## config.mk

```make
export PLATFORM = asap7
export DESIGN_NAME = nn_dense_layer
export DESIGN_NICKNAME = d
export VERILOG_FILES = /design/src/rtl/nn_pkg.sv /design/src/rtl/nn_activation.sv /design/src/rtl/nn_dense_layer.sv
export SDC_FILE = /design/constraint.sdc
export NUM_CORES = 1
export LEC_CHECK = 0
export ABC_AREA = 0
export BUFFER_PORTS_ARGS = -buffer_cell BUFx4_ASAP7_75t_R
export CORE_ASPECT_RATIO = 1.4
export CORE_UTILIZATION = 40
export CORNER = TC
export DETAILED_ROUTE_END_ITERATION = 16
export GPL_TIMING_DRIVEN = 0
export PLACE_DENSITY = 0.56
export SKIP_LAST_GASP = 1
export SLEW_MARGIN = 25
export SYNTH_ARGS = -nofsm -noshare
export SYNTH_HDL_FRONTEND = slang
export SYNTH_SLANG_ARGS = --single-unit
```

## constraint.sdc

```tcl
# times in ps, capacitances in fF
create_clock -name clk -period 1380 [get_ports clk]
set_clock_uncertainty 10 [all_clocks]
set_input_delay 69 -clock clk [delete_from_list [all_inputs] [get_ports clk]]
set_output_delay 69 -clock clk [all_outputs]
set_load 5 [all_outputs]
```

## src/rtl/nn_pkg.sv

```systemverilog
// Shared definitions for the neural-network layer family: activation selectors,
// the layer FSM encoding and small arithmetic helpers used at elaboration and in datapaths.
package nn_pkg;

  localparam int ACT_IDENTITY = 0;
  localparam int ACT_HARDTANH = 1;
  localparam int ACT_RELU     = 2;

  typedef enum logic [1:0] {
    S_IDLE = 2'd0,
    S_MAC  = 2'd1,
    S_BIAS = 2'd2,
    S_DONE = 2'd3
  } state_e;

  // Ceiling log2; clog2(1) is 0.
  function automatic int clog2(input int n);
    int r;
    r = 0;
    while ((1 << r) < n) r++;
    return r;
  endfunction

  // Clamp a signed value to the range representable in 'width' signed bits.
  function automatic longint sat_narrow(input longint value, input int width);
    longint hi;
    longint lo;
    hi = (longint'(1) <<< (width - 1)) - 1;
    lo = -(longint'(1) <<< (width - 1));
    if (value > hi) return hi;
    if (value < lo) return lo;
    return value;
  endfunction

endpackage

```

## src/rtl/nn_activation.sv

```systemverilog
// Combinational activation stage for fixed-point layers: identity, hard-tanh
// (clamp to +/-1.0 in the Q format) or ReLU, chosen at elaboration time.
module nn_activation
  import nn_pkg::*;
#(
  parameter int DW       = 8,
  parameter int FRAC     = 4,
  parameter int ACT_MODE = ACT_HARDTANH
) (
  input  logic signed [DW-1:0] z_i,
  output logic signed [DW-1:0] a_o
);

  localparam logic signed [DW-1:0] ONE     = DW'(1 <<< FRAC);
  localparam logic signed [DW-1:0] NEG_ONE = -ONE;

  always_comb begin
    // NOTE: a_o is given a value before the case so every path assigns it; a
    // combinational output left unassigned on some path would infer a latch.
    a_o = z_i;
    case (ACT_MODE)
      ACT_HARDTANH: begin
        if (z_i > ONE)          a_o = ONE;
        else if (z_i < NEG_ONE) a_o = NEG_ONE;
      end
      ACT_RELU: begin
        if (z_i < 0) a_o = '0;
      end
      default: ;
    endcase
  end

endmodule

```

## src/rtl/nn_dense_layer.sv

```systemverilog
// Fully-connected layer: N_OUT neurons over N_IN fixed-point inputs, one MAC per
// clock through a shared multiplier, runtime-writable coefficients, req/ack handshake.
module nn_dense_layer
  import nn_pkg::*;
#(
  parameter  int DW       = 8,
  parameter  int FRAC     = 4,
  parameter  int N_IN     = 2,
  parameter  int N_OUT    = 4,
  parameter  int ACT_MODE = 1,
  localparam int ACC_W    = 2*DW + clog2(N_IN+1) + 1,
  localparam int CA_W     = clog2(N_OUT*(N_IN+1))
) (
  input  logic                clk,
  input  logic                rst,
  input  logic                req,
  input  logic [N_IN*DW-1:0]  x_flat,
  output logic                ack,
  output logic                busy,
  output logic [N_OUT*DW-1:0] y_flat,
  input  logic                cfg_we,
  input  logic [CA_W-1:0]     cfg_addr,
  input  logic [DW-1:0]       cfg_wdata,
  output logic                cfg_err
);

  localparam int N_COEF = N_OUT * (N_IN + 1);
  localparam int OW     = (N_OUT > 1) ? clog2(N_OUT) : 1;
  localparam int IW     = (N_IN > 1) ? clog2(N_IN) : 1;

  state_e state_q, state_d;

  logic signed [DW-1:0]    coef_q [N_COEF];
  logic signed [DW-1:0]    x_q    [N_IN];
  logic signed [DW-1:0]    y_q    [N_OUT];
  logic signed [ACC_W-1:0] acc_q;
  logic [OW-1:0]           o_q;
  logic [IW-1:0]           i_q;
  logic [CA_W-1:0]         cidx_q;
  logic                    ack_q;
  logic                    cfg_err_q;

  logic                    busy_w;
  logic                    i_last;
  logic                    o_last;
  logic                    addr_ok;
  logic                    cfg_accept;
  logic signed [DW-1:0]    coef_cur;
  logic signed [DW-1:0]    x_cur;
  logic signed [2*DW-1:0]  prod;
  logic signed [ACC_W-1:0] acc_mac;
  logic signed [ACC_W-1:0] bias_term;
  logic signed [ACC_W-1:0] s_sum;
  logic signed [ACC_W-1:0] z_wide;
  logic signed [DW-1:0]    z_sat;
  logic signed [DW-1:0]    act_a;

  assign busy_w     = (state_q == S_MAC) || (state_q == S_BIAS);
  assign i_last     = (i_q == IW'(N_IN - 1));
  assign o_last     = (o_q == OW'(N_OUT - 1));
  assign addr_ok    = int'(cfg_addr) < N_COEF;
  assign cfg_accept = cfg_we && addr_ok && !busy_w;

  // ---------------------------------------------------------------------------
  // Control FSM
  // ---------------------------------------------------------------------------
  always_ff @(posedge clk or posedge rst) begin
    if (rst) state_q <= S_IDLE;
    else     state_q <= state_d;
  end

  always_comb begin
    state_d = state_q;
    case (state_q)
      S_IDLE: if (req)    state_d = S_MAC;
      S_MAC:  if (i_last) state_d = S_BIAS;
      S_BIAS: state_d = o_last ? S_DONE : S_MAC;
      S_DONE: if (!req)   state_d = S_IDLE;
      default:            state_d = S_IDLE;
    endcase
  end

  // ---------------------------------------------------------------------------
  // Coefficient register file; layout per neuron is w[0..N_IN-1] then bias.
  // ---------------------------------------------------------------------------
  always_ff @(posedge clk or posedge rst) begin
    if (rst) begin
      // NOTE: the coefficient file is cleared by reset like ordinary state, so a
      // reset layer computes zeros until reprogrammed; this rules out RAM macros.
      for (int k = 0; k < N_COEF; k++) coef_q[k] <= '0;
    end else if (cfg_accept) begin
      coef_q[cfg_addr] <= cfg_wdata;
    end
  end

  // ---------------------------------------------------------------------------
  // Datapath. The coefficient walk is strictly sequential (weights then bias,
  // neuron by neuron), so one running index addresses the file.
  // ---------------------------------------------------------------------------
  assign coef_cur  = coef_q[cidx_q];
  assign x_cur     = x_q[i_q];
  assign prod      = (2*DW)'(coef_cur) * (2*DW)'(x_cur);
  assign acc_mac   = acc_q + ACC_W'(prod);
  assign bias_term = ACC_W'(coef_cur) <<< FRAC;
  assign s_sum     = acc_q + bias_term;
  assign z_wide    = s_sum >>> FRAC;
  assign z_sat     = DW'(sat_narrow(longint'(z_wide), DW));

  nn_activation #(
    .DW       (DW),
    .FRAC     (FRAC),
    .ACT_MODE (ACT_MODE)
  ) u_act (
    .z_i (z_sat),
    .a_o (act_a)
  );

  always_ff @(posedge clk or posedge rst) begin
    if (rst) begin
      for (int k = 0; k < N_IN; k++)  x_q[k] <= '0;
      for (int k = 0; k < N_OUT; k++) y_q[k] <= '0;
      acc_q  <= '0;
      o_q    <= '0;
      i_q    <= '0;
      cidx_q <= '0;
    end else begin
      // NOTE: sequential state uses non-blocking assignments so every register
      // samples pre-edge values regardless of statement order.
      case (state_q)
        S_IDLE: begin
          if (req) begin
            for (int k = 0; k < N_IN; k++) x_q[k] <= x_flat[k*DW +: DW];
            acc_q  <= '0;
            o_q    <= '0;
            i_q    <= '0;
            cidx_q <= '0;
          end
        end
        S_MAC: begin
          acc_q  <= acc_mac;
          i_q    <= i_q + 1'b1;
          cidx_q <= cidx_q + 1'b1;
        end
        S_BIAS: begin
          y_q[o_q] <= act_a;
          acc_q    <= '0;
          i_q      <= '0;
          cidx_q   <= cidx_q + 1'b1;
          if (!o_last) o_q <= o_q + 1'b1;
        end
        default: ;
      endcase
    end
  end

  // ack rises one edge after DONE is entered and drops on the edge that sees req low.
  always_ff @(posedge clk or posedge rst) begin
    if (rst) begin
      ack_q     <= 1'b0;
      cfg_err_q <= 1'b0;
    end else begin
      ack_q     <= (state_q == S_DONE) && req;
      cfg_err_q <= cfg_we && (busy_w || !addr_ok);
    end
  end

  assign ack     = ack_q;
  assign busy    = busy_w;
  assign cfg_err = cfg_err_q;

  for (genvar g = 0; g < N_OUT; g++) begin : g_y
    assign y_flat[g*DW +: DW] = y_q[g];
  end

endmodule

```

## Word-level counts from Yosys, hierarchy flattened

Cells that the tools add are included.
Widths: inputs -> output; s select.

| cells by class | value |
|---|---|
| add/subtract/negate cells | 5 |
| multipliers | 1 |
| magnitude comparators | 11 |
| eq/ne operators | 8 |
| mux-type cells | 35 |
| bitwise operators | 4 |
| reductions and logical operators | 20 |

Operator list:

| kind | count |
|---|---|
| $bwmux 96 | 1 |
| $mux 8 | 12 |
| $pmux 19 s3 | 1 |
| $bmux 8 s4 | 1 |
| $bwmux 32 | 1 |
| $demux 8 s4 | 1 |
| $add 19x12->19 | 1 |
| $add 19x16->19 | 1 |
| $mux 19 | 1 |
| $demux 8 s2 | 1 |
| $mul 8x8->16 | 1 |
| $gt 15x8->1 const B | 1 |
| $lt 15x8->1 const B | 1 |
| $mux 2 | 6 |
| $ge 5x5->1 const B | 2 |
| $not 4->5 | 2 |
| $gt 8x6->1 const B | 1 |
| $lt 8x5->1 const B | 1 |
| $ne 2x2->1 const B | 4 |
| $pmux 2 s4 | 1 |
| $pmux 4 s2 | 1 |
| $mux 7 | 1 |
| $eq 2x2->1 const B | 3 |
| $logic_and 1x1->1 | 6 |
| other kinds (23) | 32 |

| storage, ports and cells | value |
|---|---|
| register bits after elaboration | 174 |
| bits of input ports | 32 |
| output and inout bits | 35 |
| logic and storage cells | 109 |

## Longest topological paths before layout

Gate-level depths: netlist of the first run.

| depth | value |
|---|---|
| depth in word-level cells | 14 |
| gate-level depth with buffers | 31 |
| gate-level depth less buffers | 26 |

## Cells and area by module

From an unflattened synthesis of the first run, not the netlist that was laid out.

| second synthesis, totals | value |
|---|---|
| cells, all modules | 1321 |
| area, all modules | 180.019 µm² |

Modules (own cells, without submodules):

| module | instances | cells each | area an instance (µm²) | seq. area each (µm²) |
|---|---|---|---|---|
| nn_dense_layer | 1 | 1309 | 178.911 | 65.960 |
| nn_activation | 1 | 12 | 1.108 | 0.000 |

## Worst setup path after synthesis of the first run

OpenSTA, ideal clock, no wires.

| path | value |
|---|---|
| kind | register to register |
| start | register cidx_q[0] |
| end | register acc_q[17] |
| library setup time | 22.1 ps |
| arrival | 989.9 ps |
| data required time | 1347.9 ps |
| setup slack | 358.0 ps |
| stages on the path, launching flop included | 30 |
| buffers on the path | 4 |
| clock period less this slack | 1022.0 ps |
| cell sequence | DFFASRHQNx1 -> BUFx6f -> AND2x2 -> AO21x1 -> AO221x1 -> OA21x2 -> INVx2 -> BUFx3 -> BUFx2 -> AND2x2 -> XNOR2x2 -> XNOR2x2 -> FAx1 -> INVx1 -> FAx1 -> INVx1 -> FAx1 -> FAx1 -> BUFx2 -> XNOR2x2 -> OR3x1 -> OR2x2 -> OR3x1 -> OR5x1 -> AO21x1 -> AND3x1 -> OR2x2 -> OA221x2 -> XNOR2x2 -> AO32x1 |

| on the way | value |
|---|---|
| word-level cells in the longest chain between the ends | 7 |

RTL lines:

| item | line | text |
|---|---|---|
| start, declared | nn_dense_layer.sv:39 | `logic [CA_W-1:0] cidx_q;` |
| start signal, assigned | nn_dense_layer.sv:142 | `cidx_q <= cidx_q + 1'b1;` |
| start signal, assigned | nn_dense_layer.sv:148 | `cidx_q <= cidx_q + 1'b1;` |
| $not 4->5 (implied by the code) | nn_dense_layer.sv:100 | `assign coef_cur = coef_q[cidx_q];` |
| $bmux 8 s4 | nn_dense_layer.sv:100 |  |
| $mux 8 (implied by the code) (2 in a row) | nn_dense_layer.sv:100 |  |
| $mul 8x8->16 | nn_dense_layer.sv:102 | `assign prod = (2*DW)'(coef_cur) * (2*DW)'(x_cur);` |
| $add 19x16->19 | nn_dense_layer.sv:103 | `assign acc_mac = acc_q + ACC_W'(prod);` |
| $pmux 19 s3 | nn_dense_layer.sv:129 | `case (state_q)` |
| end signal, assigned | nn_dense_layer.sv:140 | `acc_q <= acc_mac;` |
| end, declared | nn_dense_layer.sv:36 | `logic signed [ACC_W-1:0] acc_q;` |

No other way between the ends. The select of a mux whose other input is x is not followed.
A chain may end at the register's enable or synchronous reset.

## Worst setup path in the final report of the first run

Ends and elaborated chain as after synthesis.

==> impl_metrics.py, run 1 <==
metrics = {
    "logic_synthesis": {
        "synth_seq_cells": 166,
        "ys_async_sr_fraction_pct": 100,
        "synth-main-ff-cell": "DFFASRHQNx1",
        "yosysTopAreaCellShare_pct": 33.0,
        "yosysSeqAreaShare_pct": 33.0,
        "synth.avg_cell_area_um2": 0.137,
        "yosysWarnings": 1,
        "synth_cell_type_count": 48,
        "synth_cells": 1392,
        "synth_area_um2": 191,
        "ys_top_cells_by_area": "DFFASRHQNx1 33%, OA21x2 8.1%, NAND2x1 7.4%",
        "synth_area_leader_cell": "DFFASRHQNx1",
    },
    "run": {
        "cap_violations": 0,
    },
    "cts": {
        "cts.sinks": 166,
        "clk_pin_slew_ps": 15,
        "cts-resized-gates": 0,
        "cts_buffer_depth": 2,
        "cts_tree": "built",
        "cts_buffers": 17,
        "cts_htree_levels": 4,
        "cts-root-buf": "BUFx8",
        "clock_latency_ps": 91,
    },
    "global_route": {
        "grt_pass1_wl_um": 6900,
        "grt.overflow.total": 0,
        "grt_max_degree": 42,
        "grt_pass1_vias": 12300,
        "grt_usage_pct": 9.86,
    },
    "routing": {
        "finalWirelength_um": 4530,
        "drtAntennaViolNets": 0,
        "drt_first_pass_iters": 3,
        "drc": 0,
        "drt_iter0_drc": 212,
        "vias_per_cell": 7.05,
        "post_drt_wl_per_cell_um": 2.42,
        "route.vias.total": 13200,
    },
    "placement": {
        "place.gp.congestion": 0.590,
        "port_buffers": 66,
        "dp_hpwl_um": 3560,
        "placed_area_um2": 212,
    },
    "cells_and_area": {
        "fin_nets": 1765,
        "final_cell_area_um2": 222,
        "nFillCells": 2477,
        "final_layout_size_suffix_gt1_share_pct": 39.3,
        "antennaDiodeCount": 0,
        "areaGrowthSynthToFinish_pct": 16.1,
    },
    "sta": {
        "fmax_mhz": 864,
        "drv_slew": 0,
        "whs_ps": 5.83,
        "relSlewSlack_pct": 52.0,
        "tightestPinTransition_ps": 154,
        "fin_crit_sh_pct": 83.8,
        "finalHoldViolCount": 0,
        "setup_viol": 0,
        "fin_crit_ps": 1157,
        "rsz0062_at_grt": "no",
        "timing.setup.tns_ps": 0,
    },
    "setup_path": {
        "cp.arrival_ps": 1202,
        "critical_path_buf_inv_count": 8,
        "reg2reg_to": "acc_q[17]",
        "max_stage_delay_ps": 92,
        "cp_max_fo": 10,
        "reg2reg_depth": 29,
        "critical_path.startpoint": "cidx_q[0]",
        "crit_required_ps": 1426,
        "worstSetupPathType": "reg2reg",
        "rrSetupSlack_ps": 223,
        "start_kind": "register",
        "crit_path_end_kind": "register",
        "crit_end": "acc_q[17]",
        "cp.depth": 29,
        "critical_path.slowest_cell": "FAx1",
        "cp_top_family": "adder cells",
        "worstReg2RegStart": "cidx_q[0]",
    },
    "floorplan": {
        "core_area_um2": 472,
        "dieArea_um2": 569,
        "die_x_um": 20.5,
        "rows": 95,
        "die_h_um": 27.8,
        "io_pins": 67,
        "initial_core_util_pct": 40.4,
    },
    "hold_path": {
        "hp-class": "in2reg",
        "min_from": "cfg_wdata[3]",
    },
    "run_status": {
        "status": "complete, no violations",
    },
}
[cell usage in the layout (no fill, tap or decap), types with 65 or more instances in the layout]
master         n
AND2x2        90
AO21x1       105
BUFx2         94
BUFx4         66
DFFASRHQNx1  166
FAx1          65
INVx1        139
NAND2x1      161
OA21x2       151
TIEHIx1      166
XNOR2x2       79
[what timing repair did]
item | in CTS | in global routing
setup buffers | 0 | 0
hold buffers | 2 | 20
endpoints found under the hold margin | 26 | 23
[per-stage QoR]
stage          utilization (%)  instances  setup WS (ps)
4_1_cts                   46.6       1851            222
5_1_grt                   46.9       1871            174
3_3_place_gp              44.5       1813            231
6_report                  46.9       1871            223
2_1_floorplan                -       1557            358
3_5_place_dp              44.8       1817            227
[area by class of cell]
type                            instances  area (um2)  share of cell area [%]
Sequential cell                       166        62.9                    28.4
Tap cell                              190        5.54                    2.50
Tie cell                              166        7.26                    3.28
Timing Repair Buffer                   92        9.74                    4.40
Buffer                                 88        7.10                    3.20
Clock inverter                         11        2.27                    1.03
Clock buffer                           21        5.99                    2.70
Inverter                              143        6.36                    2.87
Multi-Input combinational cell        994         114                    51.6
[kinds of logic after synthesis]
logic type / share of synthesized area [%]
buffers and inverters: 7.03
DFF: 33.0
adders and majority gates: 8.33
AOI/OAI and AO/OA: 23.7
and+or+nand+nor: 19.2
other: 0.0229
xor gates and xnor gates: 8.76
[routing by layer]
| metal | wire, um | global-route usage, % |
|---|---|---|
| M7 | 0 | 0 |
| M6 | 0 | 0 |
| M5 | 131 | 2.61 |
| M4 | 205 | 1.81 |
| M3 | 2600 | 23.2 |
| M2 | 1590 | 19.8 |
[synthesized netlist by cell type, types with 3 or more instances]
master	instances
AO32x1	17
OR3x1	36
FAx1	65
AND4x1	7
AOI211x1	4
AOI22x1	13
OAI22x1	10
XNOR2x2	79
OA211x2	14
OR2x2	43
OAI21x1	20
AO31x2	10
AO22x1	8
MAJx2	20
XOR2x2	23
AOI21x1	17
NAND2x1	161
OA21x2	151
AOI221x1	11
BUFx3	9
BUFx6f	7
NOR2x1	37
AO221x1	9
OR5x1	7
BUFx2	71
OR4x1	5
NAND3x1	3
INVx1	140
DFFASRHQNx1	166
AO21x1	105
AND2x2	90
AND3x1	10
[flip-flops by register name, summed over array words and instances (netlist names)]
register,count
coef_q,96
y_flat,24
acc_q,19
x_q,16
cidx_q,4
o_q,2
state_q,2
ack,1
cfg_err,1
i_last,1
[how the worst min path moves through the flow]
| stage | to | slack, ps | depth (start not counted) |
|---|---|---|---|
| floorplan | y_flat[25] | 45 | 1 |
| global placement | y_flat[17] | 47 | 1 |
| detailed placement | y_flat[25] | 47 | 1 |
| CTS | coef_q[56] | 0.3 | 2 |
| global route | coef_q[67] | 0.9 | 2 |
| finish | coef_q[59] | 6 | 2 |
Power of run 1 is not shown: default switching activity piles up to over one toggle a cycle in this logic, so the estimate is an artifact.
==> inputs of run 2 (changes only) <==
==> constraint.sdc (replaced) <==
# times in ps, capacitances in fF
create_clock -name clk -period 1158 [get_ports clk]
set_clock_uncertainty 10 [all_clocks]
set_input_delay 57.9 -clock clk [delete_from_list [all_inputs] [get_ports clk]]
set_output_delay 57.9 -clock clk [all_outputs]
set_load 5 [all_outputs]
==> run 2 against run 1 <==
Sequential share of layout area is 0.080 points lower. Global-route usage hardly changed. Register-to-register slack worse by 170 ps. Design area is 0.28% higher. Utilization is 0.13 points higher. Non-clock buffer count is 8 higher. Worst hold slack worse by 2.8 ps.
==> impl_metrics.py, run 2 (synthesis results as in run 1) <==
metrics = {
    "cts": {
        "cts_tree": "built",
        "cts-root-buf": "BUFx8",
        "cts.sinks": 166,
        "cts_buffers": 17,
        "cts_htree_levels": 4,
        "clock_latency_ps": 91,
        "clk_pin_slew_ps": 15,
        "cts_buffer_depth": 2,
    },
    "global_route": {
        "grt.overflow.total": 0,
        "grt_pass1_wl_um": 6930,
        "grt_usage_pct": 9.90,
        "grt_pass1_vias": 12400,
        "grt_max_degree": 42,
    },
    "routing": {
        "dr_wl_m4_um": 212,
        "route.vias.total": 13300,
        "drt_first_pass_iters": 3,
        "post_drt_wl_per_cell_um": 2.41,
        "drtAntennaViolNets": 0,
        "wl_m2_um": 1580,
        "finalWirelength_um": 4530,
        "drc": 0,
        "vias_per_cell": 7.10,
        "drt_iter0_drc": 238,
        "routed-wl-m3_um": 2600,
    },
    "setup_path": {
        "crit_path_end_kind": "register",
        "critical_path.slowest_cell": "DFFASRHQNx1",
        "cp.arrival_ps": 1150,
        "cp_max_fo": 19,
        "max_stage_delay_ps": 73,
        "worstSetupPathType": "reg2reg",
        "crit_required_ps": 1204,
        "start_kind": "register",
    },
    "placement": {
        "port_buffers": 66,
        "pre_cts_slack_ps": 5.39,
        "dp_hpwl_um": 3560,
        "place.gp.congestion": 0.590,
    },
    "sta": {
        "relSlewSlack_pct": 52.4,
        "whs_ps": 3.07,
        "fin_crit_ps": 1104,
        "fmax_mhz": 906,
        "finalHoldViolCount": 0,
        "setup_viol": 0,
        "setup_ws_ps": 53.7,
        "drv_slew": 0,
        "fin_crit_sh_pct": 95.4,
        "tightestPinTransition_ps": 152,
        "rsz0062_at_grt": "no",
        "timing.setup.tns_ps": 0,
    },
    "cells_and_area": {
        "areaGrowthSynthToFinish_pct": 16.5,
        "antennaDiodeCount": 0,
        "regMostFlops": "coef_q",
        "mostFrequentLayoutCells": "166 x DFFASRHQNx1, 166 x TIEHIx1, 161 x NAND2x1, 151 x OA21x2, 139 x INVx1",
        "fin_nets": 1773,
        "largest_reg_flops": 96,
        "nFillCells": 2475,
        "final_layout_size_suffix_gt1_share_pct": 39.6,
    },
    "floorplan": {
        "rows": 95,
        "core_area_um2": 472,
        "die_h_um": 27.8,
        "initial_core_util_pct": 40.4,
        "dieArea_um2": 569,
        "io_pins": 67,
        "die_x_um": 20.5,
    },
    "hold_path": {
        "hp-class": "in2reg",
    },
    "run": {
        "cap_violations": 0,
    },
    "run_status": {
        "status": "complete, no violations",
    },
}
-- run 2: changes by cell type in the layout (fill, tap and decap cells not counted) --
cell / before / now
BUFx3: 9 / 12
BUFx2: 94 / 99
-- run 2: cell type report --
cell class | instances | area, um2 | area share (%)
Multi-Input combinational cell | 994 | 114 | 51.5
Sequential cell | 166 | 62.9 | 28.3
Timing Repair Buffer | 101 | 10.4 | 4.70
Tie cell | 166 | 7.26 | 3.27
Buffer | 87 | 7.03 | 3.16
Inverter | 143 | 6.36 | 2.86
Clock buffer | 21 | 5.99 | 2.70
Tap cell | 190 | 5.54 | 2.49
Clock inverter | 11 | 2.27 | 1.02
-- run 2: final timing paths --
path                       startpoint    endpoint  slack, ps  cells past startpoint
max in group asynchronous         rst   acc_q[14]        958                      6
hold reg to reg            y_flat[25]  y_flat[25]         46                      1
min in group asynchronous         rst     x_q[13]         17                      4
setup / recovery            cidx_q[0]   acc_q[17]         54                     28
setup reg to reg            cidx_q[0]   acc_q[17]         54                     28
hold / removal                    req         ack          3                      3
-- run 2: through the flow --
stage,std cells,instance area (um2),util [%]
3_3_place_gp,1813,210,44.5
4_1_cts,1878,222,47.0
3_5_place_dp,1817,212,44.8
6_report,1879,222,47.0
5_1_grt,1879,222,47.0
2_1_floorplan,1557,198,-
-- run 2: critical path, delay by kind of cell, from the launching register on --
family / cells / cell delay, ps
XOR/XNOR: 4 / 147
flip-flops: 1 / 73
AO/OA/AOI/OAI: 6 / 199
buffers and inverters: 8 / 237
AND/OR/NAND/NOR: 7 / 256
adder cells (fa/ha/maj): 3 / 142
-- run 2: timing repair --
item / 4_1_cts / 5_1_grt
resized for setup: 0 / 0
hold endpoints to repair: 63 / 0
endpoints found under the setup margin: 1 / 1
pin swaps: 1 / 1
setup buffers: 1 / 2
hold buffers: 28 / 0
-- run 2: per-layer routing --
layer / vias to the layer above / track usage [%] / share of wire [%]
M1: 4893 / - / -
M3: 511 / 23.4 / 57
M4: 80 / 1.73 / 4.7
M7: - / 0 / 0
M2: 7855 / 19.9 / 35
M6: 0 / 0 / 0
M5: 0 / 2.60 / 2.9
Power of run 2 is left out for the same reason.
==> inputs of run 3 (changes only) <==
--- a/config.mk
+++ b/config.mk
@@ -10,6 +10,7 @@
 export CORE_ASPECT_RATIO = 1.4
 export CORE_UTILIZATION = 40
 export CORNER = TC
+export CTS_BUF_LIST = BUFx2_ASAP7_75t_R BUFx4_ASAP7_75t_R BUFx8_ASAP7_75t_R
 export DETAILED_ROUTE_END_ITERATION = 16
 export GPL_TIMING_DRIVEN = 0
 export PLACE_DENSITY = 0.56
==> run 3 against run 2 <==
Final cell count is 0.43% lower. Maximum frequency grew 0.49%. Register-to-register slack gained 5 ps. Worst hold slack improved by 2.1 ps. Wire length decreased by 0.33%. Design area shrank 1.5%. Die area stayed put. Sequential cell count is the same. Critical path depth is the same. Critical path type unchanged. Largest cell class unchanged.
==> impl_metrics.py, run 3 (synthesis results as in run 1) <==
metrics = {
    "sta": {
        "finalHoldViolCount": 0,
        "fmax_mhz": 910,
        "relSlewSlack_pct": 51.9,
        "drv_slew": 0,
        "fin_crit_ps": 1099,
        "fin_crit_sh_pct": 94.9,
        "rsz0062_at_grt": "no",
        "tightestPinTransition_ps": 154,
        "timing.setup.tns_ps": 0,
        "setup_viol": 0,
    },
    "routing": {
        "wl_m2_um": 1570,
        "highest_layer": "M5",
        "vias_per_cell": 7.08,
        "routed-wl-m3_um": 2600,
        "drt_first_pass_iters": 4,
        "drt_iter0_drc": 253,
        "finalWirelength_um": 4510,
        "drc": 0,
        "post_drt_wl_per_cell_um": 2.41,
        "route.vias.total": 13200,
        "dr_wl_m4_um": 222,
        "drtAntennaViolNets": 0,
    },
    "cts": {
        "cts_buffer_depth": 2,
        "cts_buffers": 17,
        "cts_tree": "built",
        "clk_pin_slew_ps": 21,
        "cts.sinks": 166,
        "cts_htree_levels": 4,
        "clock_latency_ps": 75,
        "cts-root-buf": "BUFx8",
    },
    "cells_and_area": {
        "antennaDiodeCount": 0,
        "regMostFlops": "coef_q",
        "nFillCells": 2492,
        "mostFrequentLayoutCells": "166 x DFFASRHQNx1, 166 x TIEHIx1, 161 x NAND2x1, 151 x OA21x2, 139 x INVx1",
        "fin_nets": 1765,
        "final_layout_size_suffix_gt1_share_pct": 39.3,
        "areaGrowthSynthToFinish_pct": 14.7,
        "largest_reg_flops": 96,
    },
    "setup_path": {
        "critical_path.slowest_cell": "DFFASRHQNx1",
        "cp_max_fo": 19,
        "cp.depth": 28,
        "cp_top_family": "simple AND/OR/NAND/NOR gates",
        "reg2reg_depth": 28,
        "worstSetupPathType": "reg2reg",
        "crit_path_end_kind": "register",
        "max_stage_delay_ps": 75,
        "worstReg2RegStart": "cidx_q[0]",
        "start_kind": "register",
        "crit_required_ps": 1195,
        "critical_path.startpoint": "cidx_q[0]",
        "critical_path_buf_inv_count": 8,
        "cp.arrival_ps": 1136,
    },
    "global_route": {
        "grt_usage_pct": 9.85,
        "grt.overflow.total": 0,
        "grt_pass1_vias": 12300,
        "grt_pass1_wl_um": 6890,
        "grt_max_degree": 42,
    },
    "floorplan": {
        "initial_core_util_pct": 40.4,
        "die_h_um": 27.8,
        "core_area_um2": 472,
        "rows": 95,
        "dieArea_um2": 569,
        "die_x_um": 20.5,
        "io_pins": 67,
    },
    "placement": {
        "place.gp.congestion": 0.590,
        "port_buffers": 66,
        "dp_hpwl_um": 3560,
    },
    "hold_path": {
        "whs_path_depth": 2,
        "hp-class": "in2reg",
        "min_from": "cfg_wdata[4]",
    },
    "run": {
        "cap_violations": 0,
    },
    "run_status": {
        "status": "complete, no violations",
    },
}
-- run 3: final cells by class --
type	instances	area, um2	area share (%)
buffer	87	7.03	3.21
clock buffer	18	3.05	1.39
clock inverter	14	2.45	1.12
inverter	143	6.36	2.90
multi-input combinational	994	114	52.3
sequential	166	62.9	28.8
tap	190	5.54	2.53
tie	166	7.26	3.32
timing repair buffer	93	9.86	4.50
-- run 3: repair_timing --
action,CTS,global route
gates resized for setup,0,0
pin swaps,1,1
hold endpoints to repair,16,20
setup endpoints to repair,1,1
hold buffers,1,19
setup buffers,1,2
-- run 3: final timing paths --
path                            slack (ps)         end
worst min register to register          46  y_flat[25]
worst min-delay path                     5  coef_q[68]
worst max-delay path                    59   acc_q[17]
max in group asynchronous              973    acc_q[8]
worst max register to register          59   acc_q[17]
min in group asynchronous               12     x_q[14]
-- run 3: worst register-to-register path: cells and delay by family (launching register included) --
| family | cells | stage delay [ps] |
|---|---|---|
| AOI/OAI and AO/OA | 6 | 202 |
| and+or+nand+nor | 7 | 259 |
| adders and majority gates | 3 | 143 |
| xor gates and xnor gates | 4 | 151 |
| DFF | 1 | 75 |
| buffers and inverters | 8 | 240 |
-- run 3: routing by layer --
metal / GRT usage, % / vias up
M1: - / 4878
M5: 2.51 / 0
M3: 23.3 / 500
M6: 0 / 0
M2: 19.7 / 7803
M7: 0 / -
M4: 1.80 / 66
-- run 3: metrics by stage --
step / utilization (%) / std cells / setup slack [ps] / hold WS, ps / instance area (um2)
after floorplan: - / 1557 / 136 / 45.0 / 198
after global placement: 44.5 / 1813 / 8.69 / 47.0 / 210
after detailed placement: 44.8 / 1817 / 5.39 / 47.5 / 212
after CTS: 46.0 / 1851 / 22.6 / 4.20 / 217
after global routing: 46.3 / 1871 / 10.2 / 0.0193 / 219
final: 46.3 / 1871 / 59.1 / 5.19 / 219
Power of run 3 is left out for the same reason.
